[config.mk]
export PLATFORM = ihp-sg13g2
export DESIGN_NAME = sdram_frame_bank_sched
export DESIGN_NICKNAME = d
export VERILOG_FILES = /design/src/rtl/sdram_frame_bank_sched.sv
export SDC_FILE = /design/constraint.sdc
export NUM_CORES = 1
export LEC_CHECK = 0
export BUFFER_PORTS_ARGS = -buffer_cell sg13g2_buf_2
export CAP_MARGIN = 30
export CORE_MARGIN = 25
export CORE_UTILIZATION = 53
export DETAILED_ROUTE_END_ITERATION = 6
export GPL_TIMING_DRIVEN = 0
export HOLD_SLACK_MARGIN = 0.05
export PLACE_DENSITY_LB_ADDON = 0.25
export SLEW_MARGIN = 10
export SYNTH_ARGS = -nofsm -noshare
export SYNTH_HDL_FRONTEND = slang
export SYNTH_SLANG_ARGS = --single-unit
export TNS_END_PERCENT = 50
[constraint.sdc]
create_clock -name clk_ref -period 1.65 [get_ports clk_ref]
set_input_delay 0.165 -clock clk_ref [delete_from_list [all_inputs] [get_ports clk_ref]]
set_output_delay 0.165 -clock clk_ref [all_outputs]
set_load 0.03 [all_outputs]
[src/rtl/sdram_frame_bank_sched.sv]
// ---------------------------------------------------------------------------
// sdram_frame_bank_sched
//
// Frame-level bank scheduler for the LCD resize path (SDRAM controller clock
// domain). Tracks the state of each SDRAM frame bank and decides which bank
// the write FIFO port fills and which bank the read FIFO port scans. The
// reader never touches a bank under write and always picks up the newest
// complete frame.
//
// Ports:
//   clk_ref           SDRAM controller clock
//   rst               asynchronous active-high reset
//   enable            scheduler enable; low frees every bank (synchronously)
//   wr_frame_start    pulse: writer begins a new frame
//   wr_frame_done     pulse: writer finished the frame's last burst
//   rd_frame_start    pulse: display begins a new frame scan
//   wr_bank/rd_bank   bank assigned to writer / reader
//   wr_base_addr      wr_bank << BANK_SHIFT
//   rd_base_addr      rd_bank << BANK_SHIFT
//   wr_busy           writer owns a WRITING bank
//   rd_valid          reader owns a READING bank with a complete frame
//   frame_drop_cnt    saturating count of discarded frames
//   frame_repeat_cnt  saturating count of repeated display frames
//
// NUM_BANKS is legal in 2..4 (bank index is 2 bits wide).
// ---------------------------------------------------------------------------
module sdram_frame_bank_sched #(
    parameter int NUM_BANKS  = 3,
    parameter int BANK_SHIFT = 20,
    parameter int ADDR_W     = 24,
    parameter int CNT_W      = 8
) (
    input  logic              clk_ref,
    input  logic              rst,
    input  logic              enable,
    input  logic              wr_frame_start,
    input  logic              wr_frame_done,
    input  logic              rd_frame_start,
    output logic [1:0]        wr_bank,
    output logic [1:0]        rd_bank,
    output logic [ADDR_W-1:0] wr_base_addr,
    output logic [ADDR_W-1:0] rd_base_addr,
    output logic              wr_busy,
    output logic              rd_valid,
    output logic [CNT_W-1:0]  frame_drop_cnt,
    output logic [CNT_W-1:0]  frame_repeat_cnt
);

    typedef enum logic [1:0] {
        B_FREE    = 2'd0,
        B_WRITING = 2'd1,
        B_READY   = 2'd2,
        B_READING = 2'd3
    } bank_st_t;

    typedef logic [NUM_BANKS-1:0] bmask_t;

    bank_st_t [NUM_BANKS-1:0] st_q;
    bank_st_t [NUM_BANKS-1:0] st_d;

    logic [1:0] wr_bank_d;
    logic [1:0] rd_bank_d;
    logic [1:0] drop_inc;
    logic [1:0] rep_inc;

    // Per-stage bank masks of the event chain.
    bmask_t wm_done, rm_done;
    bmask_t rm_rd, gm_rd;
    bmask_t wm_st, fm_st, claim;

    // One bit per bank that is currently in state 'code'.
    function automatic bmask_t match(input bank_st_t [NUM_BANKS-1:0] s,
                                     input bank_st_t code);
        bmask_t m;
        m = '0;
        for (int i = 0; i < NUM_BANKS; i++) m[i] = (s[i] == code);
        return m;
    endfunction

    // Isolate the lowest set bit.
    function automatic bmask_t lowest(input bmask_t v);
        return v & (~v + bmask_t'(1));
    endfunction

    function automatic logic [1:0] enc(input bmask_t m);
        logic [1:0] idx;
        idx = '0;
        for (int i = 0; i < NUM_BANKS; i++) if (m[i]) idx = 2'(i);
        return idx;
    endfunction

    function automatic logic [CNT_W-1:0] sat_add(input logic [CNT_W-1:0] c,
                                                 input logic [1:0]       inc);
        logic [CNT_W:0] s;
        s = {1'b0, c} + (CNT_W+1)'(inc);
        return s[CNT_W] ? '1 : s[CNT_W-1:0];
    endfunction

    function automatic logic [ADDR_W-1:0] base_of(input logic [1:0] b);
        return {{(ADDR_W-2){1'b0}}, b} << BANK_SHIFT;
    endfunction

    // Same-cycle events are applied as one chain: done, then read start,
    // then write start. Each stage sees the result of the previous one, so
    // a frame finished this cycle can be displayed this cycle and its old
    // reading bank can be reclaimed by the writer in the same update.
    always_comb begin
        st_d      = st_q;
        wr_bank_d = wr_bank;
        rd_bank_d = rd_bank;
        drop_inc  = '0;
        rep_inc   = '0;
        wm_done   = '0;
        rm_done   = '0;
        rm_rd     = '0;
        gm_rd     = '0;
        wm_st     = '0;
        fm_st     = '0;
        claim     = '0;

        if (!enable) begin
            for (int i = 0; i < NUM_BANKS; i++) st_d[i] = B_FREE;
        end else begin
            // Frame complete: publish it, discarding an older unread frame.
            wm_done = match(st_d, B_WRITING);
            rm_done = match(st_d, B_READY);
            if (wr_frame_done && (|wm_done)) begin
                if (|rm_done) drop_inc = drop_inc + 2'd1;
                for (int i = 0; i < NUM_BANKS; i++) begin
                    if (rm_done[i]) st_d[i] = B_FREE;
                    if (wm_done[i]) st_d[i] = B_READY;
                end
            end

            // Display start: move to the newest frame, else repeat.
            rm_rd = match(st_d, B_READY);
            gm_rd = match(st_d, B_READING);
            if (rd_frame_start) begin
                if (|rm_rd) begin
                    for (int i = 0; i < NUM_BANKS; i++) begin
                        if (gm_rd[i]) st_d[i] = B_FREE;
                        if (rm_rd[i]) st_d[i] = B_READING;
                    end
                    rd_bank_d = enc(rm_rd);
                end else if (|gm_rd) begin
                    rep_inc = 2'd1;
                end
            end

            // Writer start: abort an unfinished frame, then claim the lowest
            // FREE bank. With only two banks there may be none free; the
            // pending READY frame is then sacrificed. READING is never taken.
            if (wr_frame_start) begin
                wm_st = match(st_d, B_WRITING);
                if (|wm_st) begin
                    drop_inc = drop_inc + 2'd1;
                    for (int i = 0; i < NUM_BANKS; i++)
                        if (wm_st[i]) st_d[i] = B_FREE;
                end
                fm_st = lowest(match(st_d, B_FREE));
                if (|fm_st) begin
                    claim = fm_st;
                end else begin
                    claim    = match(st_d, B_READY);
                    drop_inc = drop_inc + 2'd1;
                end
                for (int i = 0; i < NUM_BANKS; i++)
                    if (claim[i]) st_d[i] = B_WRITING;
                wr_bank_d = enc(claim);
            end
        end
    end

    always_ff @(posedge clk_ref or posedge rst) begin
        if (rst) begin
            for (int i = 0; i < NUM_BANKS; i++) st_q[i] <= B_FREE;
            wr_bank          <= '0;
            rd_bank          <= '0;
            wr_base_addr     <= '0;
            rd_base_addr     <= '0;
            wr_busy          <= 1'b0;
            rd_valid         <= 1'b0;
            frame_drop_cnt   <= '0;
            frame_repeat_cnt <= '0;
        end else begin
            st_q             <= st_d;
            wr_bank          <= wr_bank_d;
            rd_bank          <= rd_bank_d;
            wr_base_addr     <= base_of(wr_bank_d);
            rd_base_addr     <= base_of(rd_bank_d);
            wr_busy          <= |match(st_d, B_WRITING);
            rd_valid         <= |match(st_d, B_READING);
            frame_drop_cnt   <= sat_add(frame_drop_cnt, drop_inc);
            frame_repeat_cnt <= sat_add(frame_repeat_cnt, rep_inc);
        end
    end

endmodule

-- Word-level counts from Yosys, hierarchy flattened
Cells that the tools add are included.
- bits in registers: 28
- bits of input ports: 6
- logic and storage cells: 109
- output and inout port bits: 70
- reduce and logical (&&, ||, !) cells: 14
- bitwise logic cells: 2
- equal/unequal tests: 24
- multiplexer cells: 55
- add/subtract/negate cells: 5
- operators by type and width (kind ; number):
    2-to-1 mux 2 bit ; 32
    2-to-1 mux 6 bit ; 10
    equality test 2 bit (second input constant) ; 15
    OR reduction 3 bit ; 8
    adder 8 x 2 -> 9 bit ; 2
    equality test 2 x 1 -> 1 bit (second input constant) ; 9
    2-to-1 mux 8 bit ; 2
    2-to-1 mux 3 bit ; 3
    2-to-1 mux 1 bit ; 8
    zero test 2 bit ; 3
    adder 2 x 1 -> 2 bit (second input constant) ; 2
    adder 3 x 1 -> 3 bit (second input constant) ; 1
    AND 3 bit ; 1
    inverter 3 bit ; 1
    AND reduction 3 bit ; 1
    AND reduction 2 bit ; 1
    logical AND 1 bit ; 1

-- Logic depth before layout (Yosys ltp)
Gate-level depths: netlist of run 1.
- depth after elaboration: 29
- gate-level depth with buffers: 9
- gate-level depth less buffers: 7

-- Least setup slack after synthesis of run 1
No wires, ideal clock.
- kind: flip-flop to flip-flop
- start: register st_q[2] (netlist name)
- end: register frame_drop_cnt[6]
- buffers on the path: 2
- setup time: 120 ps
- required time: 1530 ps
- clock period less this slack: 1366 ps
- stages on the path, launching flop included: 10
- slack: 284 ps
- arrival: 1245 ps
- path through: dfrbpq_1 -> buf_8 -> nand2b_1 -> nand3_1 -> a21oi_2 -> o21ai_1 -> o21ai_1 -> buf_2 -> nand4_1 -> mux2_1
- cells in the longest elaborated chain, start to end: 26
- elaborated cells between the ends (all ways): 55
- those cells by class: add/sub: 4; eq/ne: 11; mux: 29; bitwise: 2; reduce/logical: 9
- ends and longest elaborated chain (item ; line ; source):
    start: declaration ; 58 ; bank_st_t [NUM_BANKS-1:0] st_q;
    start signal: assignment ; 186 ; st_q <= st_d;
    equality test 2 bit or equality test 2 x 1 -> 1 bit (tied branches) ; 76 ; for (int i = 0; i < NUM_BANKS; i++) m[i] = (s[i] == code);
    2-to-1 mux 2 bit or OR reduction 3 bit (tied branches) ; 130, 127 ;
    2-to-1 mux 2 bit or logical AND 1 bit (tied branches) ; 131, 127 ;
    2-to-1 mux 6 bit ; 127 ; if (wr_frame_done && (|wm_done)) begin
    2-to-1 mux 6 bit ; 121 ; if (!enable) begin
    equality test 2 bit ; 76 ;
    2-to-1 mux 2 bit ; 141 ; if (gm_rd[i]) st_d[i] = B_FREE;
    2-to-1 mux 2 bit ; 142 ; if (rm_rd[i]) st_d[i] = B_READING;
    [... 10 more ...] ; -- ;
    adder 3 x 1 -> 3 bit ; 82 ; return v & (~v + bmask_t'(1));
    AND 3 bit ; 82 ;
    OR reduction 3 bit ; 161 ; if (|fm_st) begin
    2-to-1 mux 2 bit ; 161 ;
    2-to-1 mux 2 bit * ; 153 ; if (wr_frame_start) begin
    2-to-1 mux 2 bit * ; 121 ;
    adder 8 x 2 -> 9 bit * ; 95 ; s = {1'b0, c} + (CNT_W+1)'(inc);
    2-to-1 mux 8 bit * ; 96 ; return s[CNT_W] ? '1 : s[CNT_W-1:0];
    end signal: assignment ; 193 ; frame_drop_cnt <= sat_add(frame_drop_cnt, drop_inc);
    end: declaration ; 45 ; output logic [CNT_W-1:0] frame_drop_cnt,
Mark *: on every way between the ends. The rest lies on a longest branch, timed or not. The select of a mux whose other input is x is not followed.
A chain may end at the register's enable or synchronous reset.

-- Worst setup path after layout of run 1
- start: register st_q[5] (netlist name)
- end: register frame_drop_cnt[6]
Same word-level chain as after synthesis.

==> results of run 1 <==
## cell families (layout without fill, tap and decap cells)
family,after synthesis,after routing,synth area share (%)
AOI/OAI and AO/OA,58,58,15.8
xor gates and xnor gates,4,4,1.54
buffers and inverters,71,132,14.4
DFF,28,28,36.5
muxes,9,9,4.34
other,1,44,0.193
and+or+nand+nor,116,116,27.2
## flip-flops by register name (all words and copies together) (netlist names)
signal and cells:
frame_repeat_cnt 8, frame_drop_cnt 8, rd_valid 1, rd_base_addr 2, st_q 6, wr_base_addr 2
wr_busy 1
## synth_stat cells (2+ instances only)
cell,instances,area [µm²]
sg13g2_or2_1,2,18.1
sg13g2_or3_1,2,25.4
sg13g2_xor2_1,2,29.0
sg13g2_nand2_1,29,210
sg13g2_nor2b_1,7,63.5
sg13g2_a221oi_1,7,102
sg13g2_nand3b_1,4,50.8
sg13g2_mux2_1,9,163
sg13g2_o21ai_1,20,181
sg13g2_xnor2_1,2,29.0
sg13g2_nand3_1,16,145
sg13g2_nor4_1,2,21.8
sg13g2_a21oi_1,20,181
sg13g2_nor2_1,18,131
sg13g2_nand2b_1,8,72.6
sg13g2_buf_1,53,385
sg13g2_and2_1,15,136
sg13g2_and3_1,2,25.4
sg13g2_nand4_1,4,43.5
sg13g2_nor3_1,4,36.3
sg13g2_dfrbpq_1,28,1370
sg13g2_a21o_1,4,50.8
sg13g2_buf_8,2,47.2
sg13g2_a22oi_1,6,65.1
sg13g2_buf_2,4,36.3
sg13g2_inv_1,11,59.9
## per-stage QoR
stage          cell area [µm²]  setup slack (ns)  setup TNS (ns)
3_3_place_gp              4340           0.00915               0
2_1_floorplan             4080             0.284               0
4_1_cts                   4550           0.00509               0
5_1_grt                   4680          -0.00219        -0.00219
6_report                  4680            0.0811               0
3_5_place_dp              4430            -0.170           -1.52
## layer usage
layer	up-vias	track usage [%]	wire length (µm)
Metal5	-	0	10
Metal4	2	0.0258	359
Metal3	82	11.1	4110
Metal2	910	16.4	4390
Metal1	1122	-	-
## power by group through the flow
stage                     logic [µW]  clock network [µW]  registers (µW)
final                            630                 248            1130
after detailed placement         597                   0            1150
after global placement           577                   0            1140
after CTS                        604                 253            1130
after floorplan                  332                   0            1230
after global routing             688                 280            1150
## final timing paths
path	from	endpoint	slack (ns)
max	st_q[5]	frame_drop_cnt[6]	0.08
min	enable	st_q[2]	0.18
max reg2reg	st_q[5]	frame_drop_cnt[6]	0.08
min reg2reg	wr_base_addr[20]	wr_base_addr[20]	0.30
max in group asynchronous	rst	frame_drop_cnt[2]	0.93
min in group asynchronous	rst	frame_repeat_cnt[7]	0.40
## cell type report
class | instances | area share, %
Inverter | 11 | 1.28
Sequential cell | 28 | 29.4
Clock buffer | 5 | 1.55
Buffer | 60 | 10.3
Multi-Input combinational cell | 187 | 40.2
Tie cell | 44 | 6.82
Timing Repair Buffer | 56 | 10.4
## timing repair
item | 4_1_cts | 5_1_grt
gates resized for setup | 4 | 13
pin swaps | 3 | 8
hold endpoints to repair | 0 | 0
setup buffers | 4 | 10
endpoints found under the setup margin | 15 | 16
## worst register-to-register path, delay by kind of cell, from the launching register on
| family | cells | stage delay (ns) |
|---|---|---|
| AO/OA/AOI/OAI | 3 | 0.32 |
| buffers and inverters | 3 | 0.36 |
| flip-flops | 1 | 0.20 |
| multiplexers | 1 | 0.17 |
| AND/OR/NAND/NOR | 3 | 0.41 |
==> impl_metrics.ini, run 1 <==
[global_route]
globalRouteTotalUtil_pct = 6.74
grt-ovfl-total = 0
first_global_vias = 2134
number_of_antenna_violations_at_the_first_check_in_global_routing = 0
grt_max_degree = 9
wire_length_of_the_first_global_routing_pass_um = 13800

[clock_tree]
cts.clk_slew.worst_paths_ns = 0.05
clock_latency_ns = 0.19
cts_inserted_buffers = 5
cts_hold_buffers = 0
cts.root.buffer_cell = sg13g2_buf_4
tritoncts = built
htreeDepth = 2
clk_path_buf_depth = 2
numClockSinks = 28

[placed_design]
dpl.hpwl_um = 7180
finalWeightedCongestion = 0.524
placed_cells = 372
io_buffers = 29

[worst_setup_path]
setup.worst_path.end_class = flip-flop
r2r.worst_path.cells = 10
cp.arrival_ns = 1.65
largest_delay_share_family_worst_path = simple AND/OR/NAND/NOR gates
maximum_single_stage_delay_on_the_critical_path_ns = 0.20
critPathSlowestCell = sg13g2_dfrbpq_1
critical_path_class = reg2reg
critical_path_launch_point_type = flip-flop
timing.critical_path.buf_inv = 3
worstPathRequired_ns = 1.73
path_max_fanout = 8
cp.depth = 10
path_cells = buf_4 > buf_2 > nand3b_1 > a22oi_1 > nor4_2 > o21ai_1 > o21ai_1 > buf_2 > nand4_1 > mux2_1

[yosys]
synth_ff_type = sg13g2_dfrbpq_1
post_synth_num_cell_types = 32
synthesis.area_um2 = 3760
netlist_instances = 287
avgSynthCellArea_um2 = 13.1
yosysWarnings = 1
synth-seq-area-share_pct = 36.5
synthesized_flop_and_latch_total = 28

[pwr]
power.switching_uw = 602
design_power_total_uw = 2010
combPwrFrac_pct = 31.3
power_leakage_uw = 0.141
switching_share_pct = 29.9
power_density_nw_per_um2 = 430
power.share.clock_pct = 12.4
power.internal_uw = 1410
flop_pwr_share_pct = 56.3
peakVddDrop_v = 0.00384

[detailed_routing]
routed_wire_length_per_instance_um = 22.7
detailroute.via_count = 2116
detailedRoute.firstIterationViolations = 152
via_per_inst = 5.41
antenna_violating_nets_post_route = 0
detail_route.wirelength_um = 8870
drc = 0
detailedRoute.firstPassIterationCount = 4

[timing]
final-hold-violation-count = 0
layout_min_cycle_time_ns = 1.57
final_max_slew_viol_count = 0
setup_skew_after_layout_ns = 0.00158
setup_viol = 0
slew_headroom_pct = 89.2
fin_worst_hold_slack_ns = 0.178
worst_pin_slew_ns = 0.272
period_share_pct = 95.1
drv_fanout = 0
fmax_mhz = 637

[layout]
multi_input_area_um2 = 1880
final_layout_size_suffix_gt1_share_pct = 15.3
most_frequent_cells_in_the_layout = sg13g2_buf_1 (73), sg13g2_tielo (44), sg13g2_buf_2 (37)
mostFrequentLayoutCell = sg13g2_buf_1
finish.net_count = 399
final-instance-count-excl-fill = 391
antenna_cells_inserted = 0
sequential_cell_area_um2 = 1380
area_delta_synth_final_pct = 24.4
post-route-util_pct = 70.6
fillCellCount = 363

[die]
die-width_um = 134
initial_core_util_pct = 56.8
design.portCount = 76
die_footprint_um2 = 18000
floorplan.rows = 21
core_area_um2 = 6630
num_tapcells = 0
floorplan.die.height_um = 134

[job]
maxCapViolations = 0

[worst_hold_path]
timing.hold.worst_path_depth = 2
holdCritPathClass = in2reg

[outcome]
run_status = finished, final reports clean
Power figures use the tool's default switching activity.
==> inputs of run 2 (changes only) <==
--- a/config.mk
+++ b/config.mk
@@ -5,14 +5,16 @@
 export SDC_FILE = /design/constraint.sdc
 export NUM_CORES = 1
 export LEC_CHECK = 0
+export ABC_AREA = 1
 export BUFFER_PORTS_ARGS = -buffer_cell sg13g2_buf_2
 export CAP_MARGIN = 30
 export CORE_MARGIN = 25
-export CORE_UTILIZATION = 53
+export CORE_UTILIZATION = 50
 export DETAILED_ROUTE_END_ITERATION = 6
 export GPL_TIMING_DRIVEN = 0
 export HOLD_SLACK_MARGIN = 0.05
 export PLACE_DENSITY_LB_ADDON = 0.25
+export REMOVE_ABC_BUFFERS = 1
 export SLEW_MARGIN = 10
 export SYNTH_ARGS = -nofsm -noshare
 export SYNTH_HDL_FRONTEND = slang
==> impl_metrics.ini, run 2 <==
[yosys]
netlist_instances = 251
synth-seq-area-share_pct = 43.3
ys_top_cells_by_area = sg13g2_dfrbpq_1 (43%), sg13g2_buf_1 (11%), sg13g2_nand2_1 (7.6%)
synthesized_flop_and_latch_total = 28
synth_ff_type = sg13g2_dfrbpq_1
synthDominantAreaCellType = sg13g2_dfrbpq_1
netlist.area_leader.share_pct = 43.3
synthesis.area_um2 = 3170
yosysWarnings = 1
post_synth_num_cell_types = 24
yosys.cell_count.top_type = sg13g2_buf_1
post_synth_most_frequent_cells = sg13g2_buf_1 (49), sg13g2_nand2_1 (33), sg13g2_inv_1 (32), sg13g2_dfrbpq_1 (28), sg13g2_nor2_1 (20)
avgSynthCellArea_um2 = 12.6

[layout]
finish.net_count = 370
post-route-util_pct = 71.1
area_delta_synth_final_pct = 33.5
antenna_cells_inserted = 0
most_frequent_cells_in_the_layout = sg13g2_buf_1 (75), sg13g2_tielo (44), sg13g2_buf_2 (37)
final_layout_size_suffix_gt1_share_pct = 26.0
registers_with_the_most_flip_flops = frame_drop_cnt x8, frame_repeat_cnt x8, st_q x6
mostFrequentLayoutCell = sg13g2_buf_1

[global_route]
wire_length_of_the_first_global_routing_pass_um = 12500
first_global_vias = 1786
number_of_antenna_violations_at_the_first_check_in_global_routing = 0
grt_max_degree = 9
globalRouteTotalUtil_pct = 6.58
grt-ovfl-total = 0

[clock_tree]
cts.clk_slew.worst_paths_ns = 0.05
htreeDepth = 2
clk_path_buf_depth = 2
tritoncts = built
numClockSinks = 28
cts_hold_buffers = 0
cts_inserted_buffers = 5
cts.root.buffer_cell = sg13g2_buf_4
clock_latency_ns = 0.20

[timing]
period_share_pct = 124
fmax_mhz = 489
slew_headroom_pct = 90.8
setup_skew_after_layout_ns = 0.00578
layout_min_cycle_time_ns = 2.04
drv_fanout = 0
unrepaired_setup_endpoints_after_global_routing = yes
worst_pin_slew_ns = 0.230
final_max_slew_viol_count = 0
final_critical_path_setup_slack_ns = -0.393
final-hold-violation-count = 0
setup_viol = 25

[worst_hold_path]
timing.hold.worst_path_depth = 3
min_to = st_q[2]
hold_start = enable
holdCritPathClass = in2reg

[job]
maxCapViolations = 0

[outcome]
run_status = complete, but fails checks
failed_checks = negative setup slack

[detailed_routing]
routed_wire_length_per_instance_um = 23.4
via_per_inst = 5.18
drc = 0
antenna_violating_nets_post_route = 0
detailedRoute.firstPassIterationCount = 4
detail_route.wirelength_um = 8480
detailedRoute.firstIterationViolations = 176
detailroute.via_count = 1875

[worst_setup_path]
setup.worst_path.end_class = flip-flop
r2r.worst_path.cells = 20
critPathSlowestCell = sg13g2_dfrbpq_2
largest_delay_share_family_worst_path = simple AND/OR/NAND/NOR gates
worstPathRequired_ns = 1.73
critical_path_launch_point_type = flip-flop
path_cells = inv_4 > nand2_2 > nand3_1 > buf_2 > nand3_1 > nand3_1 > nand3_1 > buf_1 > buf_2 > nand3_1 > nand2b_1 > nor2_2 > nand2_2 > nand2_2 > nand4_1 > buf_4 > nor4_2 > nand4_1 > buf_2 > nand2_1
maximum_single_stage_delay_on_the_critical_path_ns = 0.21
cp.arrival_ns = 2.13
critical_path.reg2reg.startpoint = st_q[1]
critPathMostFrequentCell = sg13g2_nand3_1
timing.critical_path.buf_inv = 6
critical_path_class = reg2reg
regToRegSetupSlack_ns = -0.39
path_max_fanout = 5
timing.rr.end = frame_drop_cnt[2]

[pwr]
switching_share_pct = 37.1
combPwrFrac_pct = 45.7
power_density_nw_per_um2 = 668
peakVddDrop_v = 0.0122
power.share.clock_pct = 9.1
power.switching_uw = 1050
design_power_total_uw = 2830
flop_pwr_share_pct = 45.2
power_leakage_uw = 0.128
power.internal_uw = 1780

[die]
die-width_um = 130
core_area_um2 = 5950
design.portCount = 76
floorplan.die.height_um = 130
num_tapcells = 0
initial_core_util_pct = 53.3
die_footprint_um2 = 16800
floorplan.rows = 20

[placed_design]
io_buffers = 31
dpl.hpwl_um = 5520
finalWeightedCongestion = 0.522
==> run 2: layout make-up <==
cell class	instances	area (µm²)
tie	44	319
timing repair buffer	113	894
fill	304	1720
sequential	28	1380
inverter	35	216
clock buffer	5	72.6
multi-input combinational	137	1350
==> run 2: repair_timing <==
item / in CTS / in global routing
gates resized for setup: 31 / 16
pin swaps: 16 / 22
setup buffers: 68 / 19
setup endpoints to repair: 26 / 26
==> run 2: worst register-to-register path, stage delays in order (launching register included) <==
cell and delay [ns]:
sg13g2_dfrbpq_2 0.21, sg13g2_inv_4 0.03, sg13g2_nand2_2 0.05, sg13g2_nand3_1 0.07
sg13g2_buf_2 0.11, sg13g2_nand3_1 0.11, sg13g2_nand3_1 0.09, sg13g2_nand3_1 0.12
sg13g2_buf_1 0.10, sg13g2_buf_2 0.08, sg13g2_nand3_1 0.04, sg13g2_nand2b_1 0.09
sg13g2_nor2_2 0.09, sg13g2_nand2_2 0.08, sg13g2_nand2_2 0.05, sg13g2_nand4_1 0.10
sg13g2_buf_4 0.11, sg13g2_nor4_2 0.10, sg13g2_nand4_1 0.14, sg13g2_buf_2 0.14
sg13g2_nand2_1 0.04
==> run 2: per-layer routing <==
| metal | vias to the layer above | global-route usage [%] | routed length, µm |
|---|---|---|---|
| Metal4 | 2 | 0.186 | 513 |
| Metal3 | 101 | 9.53 | 3400 |
| Metal2 | 822 | 17.6 | 4560 |
| Metal1 | 950 | - | - |
| Metal5 | - | 0 | 7 |
==> run 2: kinds of logic after synthesis <==
family | after synthesis | share of synthesized area (%)
and+or+nand+nor | 94 | 24.8
buffers and inverters | 85 | 17.9
AOI/OAI and AO/OA | 38 | 11.5
DFF | 28 | 43.3
xor gates and xnor gates | 5 | 2.29
other | 1 | 0.229
==> run 2: worst max-delay path by stage <==
stage,start,end,slack (ns),depth (start not counted)
after floorplan,st_q[5],frame_drop_cnt[6],-0.29,15
after detailed placement,st_q[5],frame_drop_cnt[6],-0.74,15
after CTS,st_q[5],frame_drop_cnt[0],-0.28,20
after global routing,st_q[3],frame_drop_cnt[5],-0.58,20
after global placement,st_q[5],frame_drop_cnt[6],-0.73,15
final,st_q[1],frame_drop_cnt[2],-0.39,20
==> run 2: stage by stage <==
| step | cells | cell area (µm²) | setup TNS (ns) | setup slack, ns | hold WS [ns] |
|---|---|---|---|---|---|
| finish | 362 | 4230 | -6.93 | -0.393 | 0.198 |
| global route | 362 | 4230 | -11.26 | -0.580 | 0.187 |
| CTS | 353 | 4110 | -4.50 | -0.281 | 0.185 |
| detailed placement | 280 | 3430 | -12.64 | -0.740 | 0.293 |
| global placement | 275 | 3390 | -11.39 | -0.728 | 0.287 |
| floorplan | 244 | 3110 | -3.89 | -0.291 | 0.272 |
==> run 2: power by group through the flow <==
stage               sequential (µW)  combinational [µW]  clock (µW)
floorplan                      1440                 499           0
global placement               1270                 923           0
detailed placement             1280                 935           0
CTS                            1280                1160         262
global route                   1300                1420         284
finish                         1280                1290         257
==> inputs of run 3 (changes only) <==
--- a/config.mk
+++ b/config.mk
@@ -8,8 +8,10 @@
 export ABC_AREA = 1
 export BUFFER_PORTS_ARGS = -buffer_cell sg13g2_buf_2
 export CAP_MARGIN = 30
+export CELL_PAD_IN_SITES_DETAIL_PLACEMENT = 1
+export CELL_PAD_IN_SITES_GLOBAL_PLACEMENT = 2
 export CORE_MARGIN = 25
-export CORE_UTILIZATION = 50
+export CORE_UTILIZATION = 29
 export DETAILED_ROUTE_END_ITERATION = 6
 export GPL_TIMING_DRIVEN = 0
 export HOLD_SLACK_MARGIN = 0.05
==> impl_metrics.ini, run 3 (synthesis results as in run 2) <==
[layout]
antenna_cells_inserted = 0
mostFrequentLayoutCell = sg13g2_buf_1
finish.net_count = 361
final_layout_size_suffix_gt1_share_pct = 24.4
registers_with_the_most_flip_flops = frame_drop_cnt x8, frame_repeat_cnt x8, st_q x6
area_delta_synth_final_pct = 30.8
most_frequent_cells_in_the_layout = sg13g2_buf_1 (67), sg13g2_tielo (44), sg13g2_buf_2 (35)
fillCellCount = 827

[worst_setup_path]
worst_setup_path_startpoint = st_q[5]
critical_path.reg2reg.startpoint = st_q[5]
r2r.worst_path.cells = 20
path_max_fanout = 4
critical_path_class = reg2reg
cp-endpoint = frame_drop_cnt[6]
timing.rr.end = frame_drop_cnt[6]
worstPathRequired_ns = 1.73
setup.worst_path.end_class = flip-flop
critical_path_launch_point_type = flip-flop
regToRegSetupSlack_ns = -0.35
cp.arrival_ns = 2.08

[detailed_routing]
antenna_violating_nets_post_route = 0
detail_route.wirelength_um = 8420
detailedRoute.firstPassIterationCount = 4
drc = 0
via_per_inst = 4.92
detailroute.via_count = 1735
routed_wire_length_per_instance_um = 23.8
detailedRoute.firstIterationViolations = 71

[timing]
final-hold-violation-count = 0
drv_fanout = 0
layout_min_cycle_time_ns = 2.00
unrepaired_setup_endpoints_after_global_routing = yes
period_share_pct = 121
setup_viol = 22
setup_skew_after_layout_ns = 0.00727
final_critical_path_setup_slack_ns = -0.345
fmax_mhz = 501
slew_headroom_pct = 90.4
worst_pin_slew_ns = 0.242
fin_worst_hold_slack_ns = 0.216
final_max_slew_viol_count = 0

[clock_tree]
htreeDepth = 2
cts.clk_slew.worst_paths_ns = 0.05
clock_latency_ns = 0.19
cts.root.buffer_cell = sg13g2_buf_4
cts_inserted_buffers = 5
numClockSinks = 28
clk_path_buf_depth = 2
tritoncts = built

[die]
core_area_um2 = 10600
design.portCount = 76
floorplan.die.height_um = 155
initial_core_util_pct = 30.0
die_footprint_um2 = 23900
floorplan.rows = 27
die-width_um = 155
num_tapcells = 0

[outcome]
failed_checks = negative setup slack
run_status = complete, but fails checks

[placed_design]
dpl.hpwl_um = 6210
finalWeightedCongestion = 0.519
io_buffers = 31

[global_route]
grt-ovfl-total = 0
wire_length_of_the_first_global_routing_pass_um = 12800
grt_max_degree = 9
number_of_antenna_violations_at_the_first_check_in_global_routing = 0
first_global_vias = 1922
globalRouteTotalUtil_pct = 4.78

[pwr]
power_leakage_uw = 0.381
design_power_total_uw = 2710
peakVddDrop_v = 0.0136
power_density_nw_per_um2 = 653

[job]
maxCapViolations = 0

[worst_hold_path]
holdCritPathClass = in2reg
==> run 3: metal layers <==
metal   wire length (µm)  vias up  part of all wire, %  track usage (%)
Metal5                 0        -                    0                0
Metal4               143        0                  1.7            0.230
Metal3              3730       21                   44             7.70
Metal2              4540      786                   54             11.6
Metal1                 -      928                    -                -
==> run 3: layout make-up <==
type,count,area [µm²],area share (%)
clock buffers,5,72.6,1.75
repair buffers,104,842,20.3
tie cells,44,319,7.70
inverters,35,212,5.12
multi-input cells,137,1320,31.9
flip-flops and latches,28,1380,33.3
==> run 3: where the power goes <==
part	switching [µW]	internal [µW]
clock	138	112
sequential	91.8	1180
combinational	758	421
==> run 3: worst max-delay path, stage by stage (launching register included) <==
cell             delay (ns)
sg13g2_dfrbpq_2        0.20
sg13g2_inv_4           0.03
sg13g2_nand2_2         0.05
sg13g2_nand3_1         0.07
sg13g2_buf_2           0.11
sg13g2_nand3_1         0.11
sg13g2_nand3_1         0.09
sg13g2_nand3_1         0.11
sg13g2_buf_2           0.10
sg13g2_buf_2           0.08
sg13g2_nand3_1         0.04
sg13g2_nand2_2         0.09
sg13g2_nor2_2          0.10
sg13g2_nand2_2         0.07
sg13g2_nand2_2         0.04
sg13g2_nand4_1         0.08
sg13g2_buf_2           0.11
sg13g2_nor3_2          0.12
sg13g2_nand4_1         0.17
sg13g2_nand2_1         0.07
sg13g2_nand2_2         0.04
==> run 3: how the worst min path moves through the flow <==
stage	from	end	slack, ns	cells past startpoint
after CTS	enable	st_q[2]	0.20	3
final	enable	st_q[2]	0.22	3
after detailed placement	frame_drop_cnt[7]	frame_drop_cnt[7]	0.29	1
after global routing	enable	st_q[2]	0.21	3
after floorplan	enable	st_q[2]	0.27	2
after global placement	frame_drop_cnt[7]	frame_drop_cnt[7]	0.29	1
==> run 3: timing repair <==
item,CTS,global route
hold buffers,0,0
endpoints found under the setup margin,27,26
cloned,0,0
pin swaps,18,18
gates resized for setup,31,9
setup buffers,62,14
==> run 3: stage by stage <==
step | util (%) | instance area [µm²] | setup slack, ns | std cells | TNS [ns]
6_report | 39.2 | 4150 | -0.345 | 353 | -5.15
5_1_grt | 39.2 | 4150 | -0.532 | 353 | -9.60
4_1_cts | 38.2 | 4040 | -0.313 | 344 | -4.93
3_5_place_dp | 32.5 | 3440 | -0.897 | 281 | -15.51
3_3_place_gp | 32.1 | 3390 | -0.939 | 275 | -15.98
2_1_floorplan | - | 3110 | -0.291 | 244 | -3.89
